$ cat config.mk
export PLATFORM = ihp-sg13g2
export DESIGN_NAME = muldiv_seq
export DESIGN_NICKNAME = d
export VERILOG_FILES = /design/src/rtl/muldiv_seq.sv
export SDC_FILE = /design/constraint.sdc
export NUM_CORES = 1
export LEC_CHECK = 0
export ABC_CLOCK_PERIOD_IN_PS = 3600
export BUFFER_PORTS_ARGS = -buffer_cell sg13g2_buf_1
export CELL_PAD_IN_SITES_DETAIL_PLACEMENT = 0
export CELL_PAD_IN_SITES_GLOBAL_PLACEMENT = 1
export CORE_ASPECT_RATIO = 0.8
export CORE_MARGIN = 24
export CORE_UTILIZATION = 46
export DETAILED_ROUTE_END_ITERATION = 6
export GPL_TIMING_DRIVEN = 0
export PLACE_DENSITY = 0.77
export SKIP_LAST_GASP = 1
export SLEW_MARGIN = 40
export SYNTH_ARGS = -nofsm -noshare
export SYNTH_HDL_FRONTEND = slang
export SYNTH_SLANG_ARGS = --single-unit
$ cat constraint.sdc
create_clock -name clk -period 3.6 [get_ports clk]
set_clock_uncertainty 0.05 [all_clocks]
set_input_delay 0.36 -clock clk [delete_from_list [all_inputs] [get_ports clk]]
set_output_delay 0.36 -clock clk [all_outputs]
set_load 0.005 [all_outputs]
$ cat src/rtl/muldiv_seq.sv
// Multi-cycle RV32M sequencer: one multiply/divide bit per cycle beside the execute-stage ALU.
// Holds the pipeline through a combinational stall; a flush abandons the in-flight op.
module muldiv_seq #(
    parameter int unsigned WIDTH = 32,
    parameter int unsigned CW    = 6
) (
    input  logic             clk,
    input  logic             rst_n,
    input  logic             start,
    input  logic [2:0]       funct3,
    input  logic [WIDTH-1:0] srca,
    input  logic [WIDTH-1:0] srcb,
    input  logic             flush,
    output logic             stall,
    output logic             done,
    output logic [WIDTH-1:0] result
);
    localparam int unsigned W2 = 2 * WIDTH;

    typedef enum logic [1:0] {IDLE, CALC, FIX, DONE} state_t;

    state_t           state, state_nx;
    logic [CW-1:0]    cnt;
    logic [2:0]       op;
    logic [WIDTH-1:0] opnd;
    logic [W2-1:0]    acc;
    logic             neg;

    // operand decode for the accept cycle
    logic             is_div, a_sgn, b_sgn, sa, sb, div_zero, div_ovf, fast, neg_v, accept;
    logic [WIDTH-1:0] a_abs, b_abs, fast_q, fast_r;

    always_comb begin
        is_div   = funct3[2];
        a_sgn    = is_div ? ~funct3[0] : (funct3 == 3'd1 || funct3 == 3'd2);
        b_sgn    = is_div ? ~funct3[0] : (funct3 == 3'd1);
        sa       = a_sgn & srca[WIDTH-1];
        sb       = b_sgn & srcb[WIDTH-1];
        a_abs    = sa ? (WIDTH'(0) - srca) : srca;
        b_abs    = sb ? (WIDTH'(0) - srcb) : srcb;
        div_zero = is_div & (srcb == '0);
        div_ovf  = is_div & ~funct3[0] & (srca == {1'b1, {(WIDTH-1){1'b0}}}) & (&srcb);
        fast     = div_zero | div_ovf;
        fast_q   = div_zero ? {WIDTH{1'b1}} : {1'b1, {(WIDTH-1){1'b0}}};
        fast_r   = div_zero ? srca : '0;
        neg_v    = (is_div & funct3[1]) ? sa : (sa ^ sb);
        accept   = (state == IDLE) & start & ~flush;
    end

    // one iteration step: shift-add multiply or restoring divide on the shared accumulator
    logic [WIDTH:0]   mul_sum, rem_sh;
    logic [WIDTH-1:0] div_diff;
    logic             div_ge;
    logic [W2-1:0]    mul_nx, div_nx;

    always_comb begin
        mul_sum  = {1'b0, acc[W2-1:WIDTH]} + (acc[0] ? {1'b0, opnd} : {(WIDTH+1){1'b0}});
        mul_nx   = {mul_sum, acc[WIDTH-1:1]};
        rem_sh   = acc[W2-1:WIDTH-1];
        div_ge   = rem_sh >= {1'b0, opnd};
        div_diff = rem_sh[WIDTH-1:0] - opnd;
        div_nx   = {(div_ge ? div_diff : rem_sh[WIDTH-1:0]), acc[WIDTH-2:0], div_ge};
    end

    // sign fix-up and half selection
    logic [W2-1:0]    prod_s;
    logic [WIDTH-1:0] quo, rmd, fix_val;

    always_comb begin
        prod_s = neg ? (W2'(0) - acc) : acc;
        quo    = neg ? (WIDTH'(0) - acc[WIDTH-1:0]) : acc[WIDTH-1:0];
        rmd    = neg ? (WIDTH'(0) - acc[W2-1:WIDTH]) : acc[W2-1:WIDTH];
        if (op[2])
            fix_val = op[1] ? rmd : quo;
        else
            fix_val = (op[1:0] == 2'd0) ? prod_s[WIDTH-1:0] : prod_s[W2-1:WIDTH];
    end

    always_comb begin
        state_nx = state;
        if (flush) begin
            state_nx = IDLE;
        end else begin
            case (state)
                IDLE: if (start) state_nx = fast ? FIX : CALC;
                CALC: if (cnt == CW'(WIDTH - 1)) state_nx = FIX;
                FIX:  state_nx = DONE;
                DONE: state_nx = IDLE;
                default: state_nx = IDLE;
            endcase
        end
    end

    assign stall = accept | (state == CALC) | (state == FIX);

    always_ff @(posedge clk) begin
        if (!rst_n) begin
            state  <= IDLE;
            cnt    <= '0;
            op     <= '0;
            opnd   <= '0;
            acc    <= '0;
            neg    <= 1'b0;
            done   <= 1'b0;
            result <= '0;
        end else begin
            state <= state_nx;
            done  <= (state_nx == DONE);
            cnt   <= (state == CALC && state_nx == CALC) ? cnt + CW'(1) : '0;
            if (accept) begin
                op   <= funct3;
                neg  <= fast ? 1'b0 : neg_v;
                opnd <= is_div ? b_abs : a_abs;
                // fast path preloads the final {remainder, quotient}
                acc  <= fast ? {fast_r, fast_q}
                             : {{WIDTH{1'b0}}, (is_div ? a_abs : b_abs)};
            end else if (state == CALC && !flush) begin
                acc <= op[2] ? div_nx : mul_nx;
            end
            if (state == FIX && !flush)
                result <= fix_val;
        end
    end

endmodule
### Word-level counts from Yosys, hierarchy flattened

Index checks and enable logic that the tools add are counted.

| storage, ports and cells | value |
|---|---|
| bits in registers | 141 |
| bits in latches | 0 |
| RAM bits | 0 |
| bits in read-only memories | 0 |
| input bits | 71 |
| output and inout bits | 34 |
| logic and storage cells | 79 |
| memories | 0 |

| cells by class | value |
|---|---|
| add/sub/neg operators | 8 |
| multipliers | 0 |
| div/mod/pow operators | 0 |
| $lt $le $gt $ge | 1 |
| equal/unequal tests | 9 |
| shifts and indexed selects | 0 |
| mux-type cells | 27 |
| bitwise gates (word level) | 15 |
| reduce and logical (&&, ||, !) cells | 11 |

Operators with widths:

| cell | count |
|---|---|
| $mux W32 | 12 |
| $mux W64 | 5 |
| $sub A1 B32 Y32 const A | 4 |
| $sub A1 B64 Y64 const A | 1 |
| $add A32 B32 Y33 | 1 |
| $ge A33 B32 Y1 | 1 |
| $eq A32 B32 Y1 const B | 1 |
| $logic_not A32 Y1 | 1 |
| $reduce_and A32 Y1 | 1 |
| $sub A32 B32 Y32 | 1 |
| $mux W31 | 1 |
| $and A1 B1 Y1 | 9 |
| $mux W2 | 4 |
| $pmux W2 S4 | 1 |
| $add A6 B1 Y6 const B | 1 |
| $eq A2 B2 Y1 const B | 3 |
| $eq A6 B5 Y1 const B | 1 |
| $eq A2 B1 Y1 const B | 2 |
| $logic_not A2 Y1 | 2 |
| $mux W1 | 4 |
| $eq A3 B1 Y1 const B | 1 |
| $eq A3 B2 Y1 const B | 1 |
| $logic_and A1 B1 Y1 | 3 |
| $or A1 B1 Y1 | 3 |
| other kinds (6) | 7 |

### Longest topological paths before layout

Gate-level depths: netlist of the first run.

| depth | value |
|---|---|
| depth after elaboration | 12 |
| depth in mapped cells | 19 |
| mapped depth without buffers | 12 |

### Least setup slack after synthesis of the first run

No wires, ideal clock.

| path | value |
|---|---|
| kind | input-to-reg |
| start point | input srcb[1] |
| end point | register acc[60] |
| library setup time | 0.120 ns |
| arrival | 2.268 ns |
| required time | 3.430 ns |
| slack | 1.162 ns |
| stages | 17 |
| path buffers | 6 |
| cells stage by stage | buf_4 nor4_2 and4_1 buf_2 nand4_1 buf_4 or4_1 buf_1 or3_1 buf_4 nor3_2 nor2b_2 and2_1 buf_2 nand2_1 a221oi_1 and4_1 |

| on the way | value |
|---|---|
| word-level cells in the longest chain between the ends | 5 |
| elaborated cells on any way between the ends | 8 |
| those cells by class | 3 x mux; 3 x bitwise; 2 x reduce/logical |

RTL lines:

| item | line | RTL |
|---|---|---|
| start, declared | 12 | `input logic [WIDTH-1:0] srcb,` |
| $logic_not A32 Y1 / $reduce_and A32 Y1 (equally long branches) | 41, 42 |  |
| $and A1 B1 Y1 (on tied branches) | 41, 42 |  |
| $mux W32 / $or A1 B1 Y1 (equally long branches) | 45, 43 |  |
| $mux W64 (*) | 115 | `acc <= fast ? {fast_r, fast_q}` |
| $mux W64 (*) | 110 | `if (accept) begin` |
| end signal, assigned | 115 |  |
| end signal, assigned | 118 | `acc <= op[2] ? div_nx : mul_nx;` |
| end, declared | 26 | `logic [W2-1:0] acc;` |

Mark *: on every way between the ends. The rest lies on a longest branch, timed or not.
A chain may end at the register's enable or synchronous reset.

### Final worst setup path of the first run

| path | value |
|---|---|
| start point | register acc[0] |
| end point | register acc[48] |

| on the way | value |
|---|---|
| word-level cells in the longest chain between the ends | 5 |

RTL lines:

| item | line | RTL |
|---|---|---|
| $mux W32 | 57 | `mul_sum = {1'b0, acc[W2-1:WIDTH]} + (acc[0] ? {1'b0, opnd} : {(WIDTH+1){1'b0}});` |
| $add A32 B32 Y33 | 57 |  |
| $mux W64 | 118 |  |
| $mux W64 | 117 | `end else if (state == CALC && !flush) begin` |
| $mux W64 | 110 |  |

No other way between the ends. The select of a mux whose other input is x is not followed.

==> impl_metrics.csv, run 1 <==
group,metric,value,unit
status,status,"finished with violations",
status,violations,"max-fanout violations",
worst_setup_path,cp_slowest_cell,"a221oi_1",
yosys,ys_ff_latch,141,
pwr,powerDensity,186,nW/µm²
yosys,synth_top_cell_by_area,"dfrbpq_1",
sta,tightest_slew,0.537,ns
yosys,syn_inst,2575,
global_route,grt_pass1_wl,162,mm
worst_setup_path,cp_max_fo,8,
detailed_routing,vias_per_cell,6.92,
clocking,cts_htree_levels,5,
detailed_routing,wl_per_cell,38.7,µm
sta,setup_viol,0,
final_layout,syn_to_final_growth,16.8,%
worst_setup_path,cp_top_family,"buffers and inverters",
clocking,postCtsHoldBufs,0,
final_layout,drive_above_1_share,0.0550,
sta,rsz0062_at_grt,"yes",
yosys,synth_top_cell_area_share,0.226,
detailed_routing,route.vias.total,20900,
yosys,syn_avg_cell_area,11.9,µm²
clocking,clk_pin_slew,0.03,ns
final_layout,nNetsFinal,3079,
sta,final-max-slew-violation-count,0,
global_route,grt_pass1_vias,19700,
global_route,track_usage,0.160,
clocking,cts_made_buffers,49,
detailed_routing,drt_pass1_iterations,5,
placed_design,dp.cells,2956,
sta,tns,0,ns
pwr,vdd_ir_drop_max,7.66,mV
sta,period_needed,3.56,ns
floorplan,io_pins,105,
floorplan,fp.dieW,336,µm
yosys,synth_cell_types,39,
yosys,synth_area,30600,µm²
sta,slew-limit-headroom,0.786,
yosys,synthTopCellsByArea,"dfrbpq_1 23%, o21ai_1 7.7%, xnor2_1 7.7%",
sta,fin_crit_sh,0.989,
floorplan,tap_cells,0,
global_route,globalRoute.busiestLayer,"Metal2",
yosys,ys_warn_count,1,
worst_setup_path,max_stage_delay,0.37,ns
placed_design,dpl.hpwl,97.3,mm
yosys,ys_seq_area_frac,0.226,
detailed_routing,drc_errors,0,
placed_design,gp_congestion,0.556,
detailed_routing,wl,117,mm
final_layout,instances_no_fill,3019,
floorplan,initial_core_util,0.469,
final_layout,stdcell_area,35700,µm²
placed_design,numPortBuffers,65,
placed_design,pre_cts_ws,-1.32,ns
global_route,antenna_found_initial,0,
floorplan,dieArea,93700,µm²
worst_setup_path,required,3.71,ns
clocking,clockBufferDepth,3,
sta,drv_fanout,1,
clocking,cts_root_buf,"buf_16",
global_route,grt_max_degree,17,
floorplan,std_cell_rows,60,
floorplan,core_area,65300,µm²
worst_setup_path,critPathCaptureType,"flop",
worst_setup_path,path_class,"reg2reg",
worst_setup_path,critical_path.cell_chain,"buf_8, buf_2, buf_4, buf_4, buf_2, buf_2, buf_2, buf_2, buf_2, buf_2, buf_8, buf_2, buf_4, buf_2, buf_4, buf_2, buf_8, nand2_1, xnor2_1, a221oi_1, a21oi_1",
floorplan,die_h,279,µm
sta,fin_ws,0.0389,ns
sta,fmax,281,MHz
job,drv_cap,0,
global_route,grt_util_metal2,0.326,
sta,finalHoldViolCount,0,
sta,hold_ws,0.228,ns
worst_setup_path,path_buf_inv,17,
worst_setup_path,critPathMostFrequentCell,"buf_2",
pwr,p_leak,1.99,µW
final_layout,antenna_cells,0,
detailed_routing,drt_iter0_drc,2139,
detailed_routing,ant_nets,0,
placed_design,placed_cell_area,33400,µm²
clocking,clk_latency,0.30,ns
global_route,grtUsagemetal3,0.299,
worst_setup_path,worstPathArrival,3.68,ns
hold_path,hp-class,"reg2reg",
clocking,cts_tree,"built",
worst_setup_path,cp-start-kind,"flop",
clocking,cts_sinks,141,
global_route,overflow,0,
global_route,metal4_usage,0.00773,
-- metrics by stage --
step           utilization  power, µW
4_1_cts              0.547       6560
6_report             0.547       6640
5_1_grt              0.547       6810
2_1_floorplan            -       3250
3_3_place_gp         0.491       3690
3_5_place_dp         0.511       3790
-- registers in the layout (all words and copies together), names as in the netlist --
signal,cells
neg,1
result,32
opnd,32
state,2
acc,64
done,1
cnt,6
op,3
-- synthesized netlist by cell type --
| cell | instances |
|---|---|
| and3_1 | 20 |
| buf_4 | 26 |
| nor3_1 | 62 |
| mux2_1 | 63 |
| or4_1 | 11 |
| dfrbpq_1 | 141 |
| nand2_2 | 1 |
| nand3b_1 | 9 |
| nor2_1 | 288 |
| nand4_1 | 34 |
| a21oi_2 | 1 |
| xor2_1 | 83 |
| nand2b_1 | 78 |
| nor3_2 | 4 |
| a21o_1 | 38 |
| nor4_2 | 5 |
| and4_1 | 11 |
| or2_1 | 50 |
| or3_1 | 10 |
| inv_1 | 99 |
| tiehi | 1 |
| a221oi_1 | 93 |
| nor2b_1 | 41 |
| buf_8 | 9 |
| nor2_2 | 2 |
| or4_2 | 1 |
| nor4_1 | 25 |
| a22oi_1 | 69 |
| buf_2 | 48 |
| nand2_1 | 241 |
| a21oi_1 | 198 |
| o21ai_1 | 260 |
| inv_2 | 2 |
| nor2b_2 | 2 |
| and3_2 | 1 |
| and2_1 | 47 |
| xnor2_1 | 162 |
| buf_1 | 274 |
| nand3_1 | 65 |
-- what timing repair did --
action                     in CTS  in global routing
pin swaps                       1                  2
setup endpoints to repair      28                 13
setup buffers                   0                  1
gates resized for setup        13                  8
-- layout make-up --
class / instances / area, µm²
multi-input combinational: 1975 / 20100
inverter: 101 / 553
fill: 4001 / 29600
tie: 141 / 1020
clock inverter: 13 / 70.8
timing repair buffer: 242 / 1830
buffer: 357 / 3020
sequential: 141 / 6910
clock buffer: 49 / 2220
-- power breakdown --
| part | total [µW] | switching [µW] | internal (µW) |
|---|---|---|---|
| clock | 2780 | 795 | 1980 |
| combinational | 1660 | 1070 | 585 |
| sequential | 2200 | 8.85 | 2190 |
-- placed cells by master, fill, tap and decap left out, types with 93 or more instances in the layout --
| cell | n |
|---|---|
| a21oi_1 | 198 |
| a221oi_1 | 93 |
| buf_1 | 501 |
| dfrbpq_1 | 141 |
| inv_1 | 112 |
| nand2_1 | 241 |
| nor2_1 | 288 |
| o21ai_1 | 260 |
| tiehi | 141 |
| xnor2_1 | 162 |
-- layer usage --
layer	routed length (µm)	part of all wire
Metal2	45300	0.39
Metal3	59300	0.51
Metal4	9560	0.082
Metal5	2690	0.023
-- worst reg2reg max path, stage delays in order, from the launching register on --
cell and delay, ns:
dfrbpq_1 0.18, buf_8 0.09, buf_2 0.11, buf_4 0.15, buf_4 0.12, buf_2 0.16, buf_2 0.13, buf_2 0.15
buf_2 0.13, buf_2 0.15, buf_2 0.18, buf_8 0.13, buf_2 0.11, buf_4 0.16, buf_2 0.15, buf_4 0.18
buf_2 0.18, buf_8 0.14, nand2_1 0.07, xnor2_1 0.18, a221oi_1 0.38, a21oi_1 0.13
-- logic make-up after synthesis --
group                     share of synthesized area
and+or+nand+nor                               0.283
DFF                                           0.226
xor gates and xnor gates                      0.116
other                                      0.000237
muxes                                        0.0374
AOI/OAI and AO/OA                             0.221
buffers and inverters                         0.117
-- path summary, 6_finish.rpt --
kind / from / endpoint / slack (ns) / depth (start not counted)
hold / removal: result[23] / result[23] / 0.23 / 2
hold reg to reg: result[23] / result[23] / 0.23 / 2
setup / recovery: acc[0] / acc[48] / 0.04 / 21
setup reg to reg: acc[0] / acc[48] / 0.04 / 21
No activity file was read; power rests on OpenSTA's default activity.
==> run 2, diff against run 1 <==
Settings changed: CORE_MARGIN 24 to unset, RECOVER_POWER set to 25.
==> run 2 against run 1 <==
Net effect:
- sequential share of layout area hardly changed
- the flow still finishes with violations (max-fanout violations)
- cell area about the same
- clock-buffer cell count stayed put
- setup slack improved by 0.035 ns
- global-route usage rose by 1.5 points
- first-iteration DRC count fell by 3.6%
- via count shrank 0.25%
- fmax increased by 1.0%
==> impl_metrics.csv, run 2 (synthesis results as in run 1) <==
group,metric,value,unit
detailed_routing,wl_per_cell,38.5,µm
sta,drv_fanout,1,
worst_setup_path,critical_path.cell_chain,"buf_8, buf_2, buf_4, buf_4, buf_2, buf_2, buf_2, buf_2, buf_2, buf_2, buf_8, buf_2, buf_4, buf_2, buf_4, buf_2, buf_8, nand2_1, xnor2_1, a221oi_1, a21oi_1",
placed_design,gp_congestion,0.560,
placed_design,numPortBuffers,65,
detailed_routing,ant_nets,0,
floorplan,initial_core_util,0.469,
final_layout,multi_input_area,20100,µm²
status,violations,"max-fanout violations",
global_route,overflow,0,
pwr,switching_share,0.282,
detailed_routing,drt_iter0_drc,2062,
detailed_routing,drc_errors,0,
worst_setup_path,worstPathArrival,3.64,ns
sta,slew-limit-headroom,0.719,
final_layout,nNetsFinal,3078,
worst_setup_path,regToRegSetupSlack,0.07,ns
final_layout,syn_to_final_growth,16.7,%
final_layout,fillCellCount,3972,
sta,rsz0062_at_grt,"no",
status,status,"finished with violations",
worst_setup_path,path_class,"reg2reg",
pwr,pwr-share-comb,0.250,
pwr,powerDensity,186,nW/µm²
worst_setup_path,rr_startpoint,"acc[0]",
clocking,postCtsHoldBufs,0,
final_layout,final_cell_mix,"502 x buf_1, 288 x nor2_1, 260 x o21ai_1, 241 x nand2_1, 198 x a21oi_1",
final_layout,antenna_cells,0,
floorplan,std_cell_rows,60,
floorplan,die_h,266,µm
worst_setup_path,critPathMostFrequentCell,"buf_2",
worst_setup_path,cp_max_fo,8,
sta,tightest_slew,0.704,ns
clocking,cts_made_buffers,49,
hold_path,hp-class,"reg2reg",
detailed_routing,drt_pass1_iterations,5,
floorplan,core_area,65300,µm²
worst_setup_path,critPathCaptureType,"flop",
pwr,p_seq_frac,0.332,
pwr,power.internal,4760,µW
floorplan,fp.dieW,323,µm
hold_path,hold_path_startpoint,"result[24]",
final_layout,seqCellArea,6910,µm²
clocking,cts_sinks,141,
final_layout,instances_no_fill,3018,
clocking,cts_root_buf,"buf_16",
clocking,cts_tree,"built",
sta,period_needed,3.53,ns
sta,fin_crit_sh,0.979,
sta,fmax,284,MHz
worst_setup_path,path_buf_inv,17,
sta,tns,0,ns
final_layout,largest_reg_flops,64,
final_layout,reg_top3,"acc: 64 flops, opnd: 32 flops, result: 32 flops",
worst_setup_path,max_stage_delay,0.36,ns
final_layout,largest_register,"acc",
global_route,grt_pass1_wl,163,mm
worst_setup_path,cp_top_family,"buffers and inverters",
clocking,clk_pin_slew,0.03,ns
detailed_routing,route.vias.total,20800,
sta,finalHoldViolCount,0,
pwr,p_clk_frac,0.418,
final_layout,drive_above_1_share,0.0540,
global_route,grt_pass1_vias,19900,
job,drv_cap,0,
global_route,antenna_found_initial,0,
clocking,clockBufferDepth,3,
floorplan,tap_cells,0,
placed_design,dpl.hpwl,97.2,mm
global_route,track_usage,0.175,
sta,hold_ws,0.228,ns
hold_path,hold_depth,2,
pwr,p_leak,2.00,µW
pwr,p_total,6630,µW
detailed_routing,vias_per_cell,6.91,
global_route,grt_max_degree,17,
worst_setup_path,timing.rr.end,"acc[48]",
clocking,clk_latency,0.30,ns
pwr,power.switching,1870,µW
worst_setup_path,required,3.72,ns
sta,final-max-slew-violation-count,0,
clocking,cts_htree_levels,5,
pwr,vdd_ir_drop_max,14.9,mV
detailed_routing,wl,116,mm
hold_path,min_to,"result[24]",
worst_setup_path,worst-r2r-cell-count,21,
placed_design,dp.cells,2956,
floorplan,io_pins,105,
sta,setup_viol,0,
floorplan,dieArea,85900,µm²
worst_setup_path,cp_slowest_cell,"a221oi_1",
final_layout,final_common_cell,"buf_1",
worst_setup_path,cp-start-kind,"flop",
run 2: cell count changes in the layout (fill, tap and decap cells not counted), sizes merged:
cell and delta:
buf -1
run 2: worst min-delay path, cell delays in order, from the launching register on:
cell and delay (ns):
dfrbpq_1 0.17, nand2_1 0.04, o21ai_1 0.04
run 2: through the flow:
stage	cell area (µm²)	setup slack [ns]	utilization
6_report	35700	0.0741	0.547
5_1_grt	35700	0.00485	0.547
4_1_cts	35700	0.00556	0.546
3_5_place_dp	33400	-1.24	0.511
3_3_place_gp	32100	0.423	0.491
2_1_floorplan	31600	1.16	-
run 2: repair_timing:
item	CTS	global route
endpoints found under the setup margin	26	13
setup buffers	0	0
gates resized for setup	12	8
pin swaps	1	1
run 2: final cells by class:
| cell class | instances | share of cell area |
|---|---|---|
| multi-input combinational | 1975 | 0.563 |
| clock inverter | 13 | 0.00198 |
| tie | 141 | 0.0286 |
| inverter | 101 | 0.0154 |
| timing repair buffer | 241 | 0.0508 |
| clock buffer | 49 | 0.0622 |
| sequential | 141 | 0.193 |
| buffer | 357 | 0.0844 |
run 2: worst max path at each step:
stage             from  endpoint  slack [ns]  depth (start not counted)
3_3_place_gp    acc[0]   acc[48]        0.42                         13
4_1_cts         acc[0]   acc[48]       0.006                         21
5_1_grt        opnd[1]   acc[52]       0.005                         23
2_1_floorplan  srcb[1]   acc[60]        1.16                         17
3_5_place_dp    acc[0]   acc[48]       -1.24                         21
6_report        acc[0]   acc[48]        0.07                         21
run 2: power groups by stage:
stage	clock (µW)	combinational, µW	sequential (µW)
CTS	2760	1580	2200
finish	2770	1660	2200
global placement	0	1480	2220
global route	2850	1750	2210
detailed placement	0	1570	2220
floorplan	0	1030	2210
run 2: routing by layer:
layer	vias to the layer above	global-route usage	routed length [µm]
Metal5	-	0.0100	2640
Metal4	151	0.00997	9910
Metal3	1328	0.328	59400
Metal2	9819	0.351	44300
Metal1	9543	-	-
==> run 3, diff against run 2 <==
Settings changed: CORE_UTILIZATION 46 to 25, PLACE_DENSITY 0.77 to 0.46.
==> run 3 against run 2 <==
Net effect:
- the run still ends with max-fanout violations unresolved
- non-clock buffer count unchanged
- wire length increased by 19%
- via count decreased by 4.4%
- largest cell class unchanged
==> impl_metrics.csv, run 3 (synthesis results as in run 1) <==
group,metric,value,unit
pwr,vdd_ir_drop_max,4.33,mV
sta,slew-limit-headroom,0.779,
status,violations,"max-fanout violations",
final_layout,final_cell_mix,"498 x buf_1, 288 x nor2_1, 260 x o21ai_1, 241 x nand2_1, 198 x a21oi_1",
final_layout,fillCellCount,8598,
final_layout,largest_register,"acc",
placed_design,numPortBuffers,65,
clocking,clk_latency,0.33,ns
job,drv_cap,0,
global_route,track_usage,0.119,
global_route,overflow,0,
final_layout,final_common_cell,"buf_1",
clocking,cts_sinks,141,
final_layout,reg_top3,"acc: 64 flops, opnd: 32 flops, result: 32 flops",
pwr,p_leak,5.43,µW
sta,fin_ws,0.196,ns
sta,fmax,294,MHz
global_route,grt_pass1_vias,20300,
sta,drv_fanout,1,
floorplan,dieArea,148000,µm²
detailed_routing,route.vias.total,19900,
sta,fin_crit_sh,0.945,
worst_setup_path,cp_slowest_cell,"a221oi_1",
worst_setup_path,regToRegSetupSlack,0.20,ns
final_layout,nNetsFinal,3078,
floorplan,fp.dieW,426,µm
floorplan,initial_core_util,0.253,
final_layout,largest_reg_flops,64,
worst_setup_path,worstPathArrival,3.53,ns
clocking,cts_tree,"built",
global_route,grt_pass1_wl,187,mm
final_layout,syn_to_final_growth,17.0,%
final_layout,drive_above_1_share,0.0553,
worst_setup_path,max_stage_delay,0.29,ns
global_route,grt_max_degree,17,
detailed_routing,vias_per_cell,6.61,
global_route,antenna_found_initial,0,
sta,rsz0062_at_grt,"yes",
worst_setup_path,required,3.73,ns
sta,hold_ws,0.233,ns
pwr,power.internal,4770,µW
sta,tightest_slew,0.554,ns
detailed_routing,drc_errors,0,
pwr,pwr-share-comb,0.260,
floorplan,core_area,121000,µm²
floorplan,tap_cells,0,
detailed_routing,drt_pass1_iterations,5,
clocking,cts_root_buf,"buf_16",
clocking,postCtsHoldBufs,0,
detailed_routing,ant_nets,0,
worst_setup_path,critPathCaptureType,"flop",
pwr,switching_share,0.292,
clocking,cts_htree_levels,5,
clocking,cts_made_buffers,49,
worst_setup_path,cp_max_fo,8,
floorplan,io_pins,105,
sta,finalHoldViolCount,0,
placed_design,dpl.hpwl,118,mm
pwr,p_clk_frac,0.413,
detailed_routing,wl_per_cell,45.9,µm
final_layout,antenna_cells,0,
pwr,powerDensity,188,nW/µm²
placed_design,pre_cts_ws,-1.69,ns
sta,setup_viol,0,
pwr,power.switching,1970,µW
status,status,"finished with violations",
clocking,clockBufferDepth,3,
pwr,p_seq_frac,0.327,
clocking,clk_pin_slew,0.02,ns
hold_path,hp-class,"reg2reg",
worst_setup_path,path_class,"reg2reg",
floorplan,std_cell_rows,82,
sta,final-max-slew-violation-count,0,
sta,period_needed,3.40,ns
detailed_routing,wl,138,mm
worst_setup_path,critical_path.cell_chain,"buf_8, buf_2, buf_4, buf_4, buf_4, buf_4, buf_4, buf_2, buf_4, buf_2, buf_8, buf_2, buf_8, buf_2, buf_8, buf_2, buf_8, nand2_1, xnor2_1, a221oi_1, a21oi_1",
floorplan,die_h,348,µm
placed_design,gp_congestion,0.511,
detailed_routing,drt_iter0_drc,1394,
worst_setup_path,cp-start-kind,"flop",
## run 3: metrics by stage
stage	power (µW)	instance area, µm²	std cells	setup TNS (ns)	utilization
finish	6740	35800	3018	0	0.296
global route	7000	35800	3018	-0.0339	0.296
CTS	6730	35700	3018	-0.0948	0.295
detailed placement	3910	33400	2956	-28.25	0.276
global placement	3830	32100	2780	0	0.265
floorplan	3250	31600	2715	0	-
## run 3: per-layer routing
| metal | vias up | wire length [µm] | global-route usage |
|---|---|---|---|
| Metal2 | 9689 | 60300 | 0.245 |
| Metal1 | 9556 | - | - |
| Metal3 | 655 | 71000 | 0.223 |
| Metal4 | 34 | 5410 | 0.00454 |
| Metal5 | - | 1630 | 0.00460 |
## run 3: worst max-delay path, delay by kind of cell, from the launching register on
family          cells  cell delay [ns]
buf+inv            17             2.37
xor+xnor            1             0.15
flops               1             0.18
compound gates      2             0.42
simple gates        1             0.07
## run 3: path summary, 6_finish.rpt
| path | from | endpoint | depth (start not counted) |
|---|---|---|---|
| setup reg to reg | acc[0] | acc[48] | 21 |
| hold reg to reg | result[19] | result[19] | 2 |
| setup / recovery | acc[0] | acc[48] | 21 |
| hold / removal | result[19] | result[19] | 2 |
## run 3: layout make-up
cell class,instances,area (µm²),area share
multi-input cells,1975,20100,0.562
flip-flops and latches,141,6910,0.193
plain buffers,356,3010,0.0842
clock buffers,49,2220,0.0621
repair buffers,242,1890,0.0527
tie cells,141,1020,0.0286
inverters,101,552,0.0154
clock inverters,13,70.8,0.00198
## run 3: power groups by stage
| stage | Combinational (µW) | Sequential, µW | Clock, µW |
|---|---|---|---|
| floorplan | 1030 | 2210 | 0 |
| global route | 1880 | 2210 | 2910 |
| CTS | 1710 | 2200 | 2820 |
| finish | 1750 | 2200 | 2790 |
| global placement | 1610 | 2220 | 0 |
| detailed placement | 1690 | 2220 | 0 |
## run 3: timing repair
action,4_1_cts,5_1_grt
setup endpoints to repair,37,25
pin swaps,1,4
setup buffers,0,1
gates resized for setup,21,13
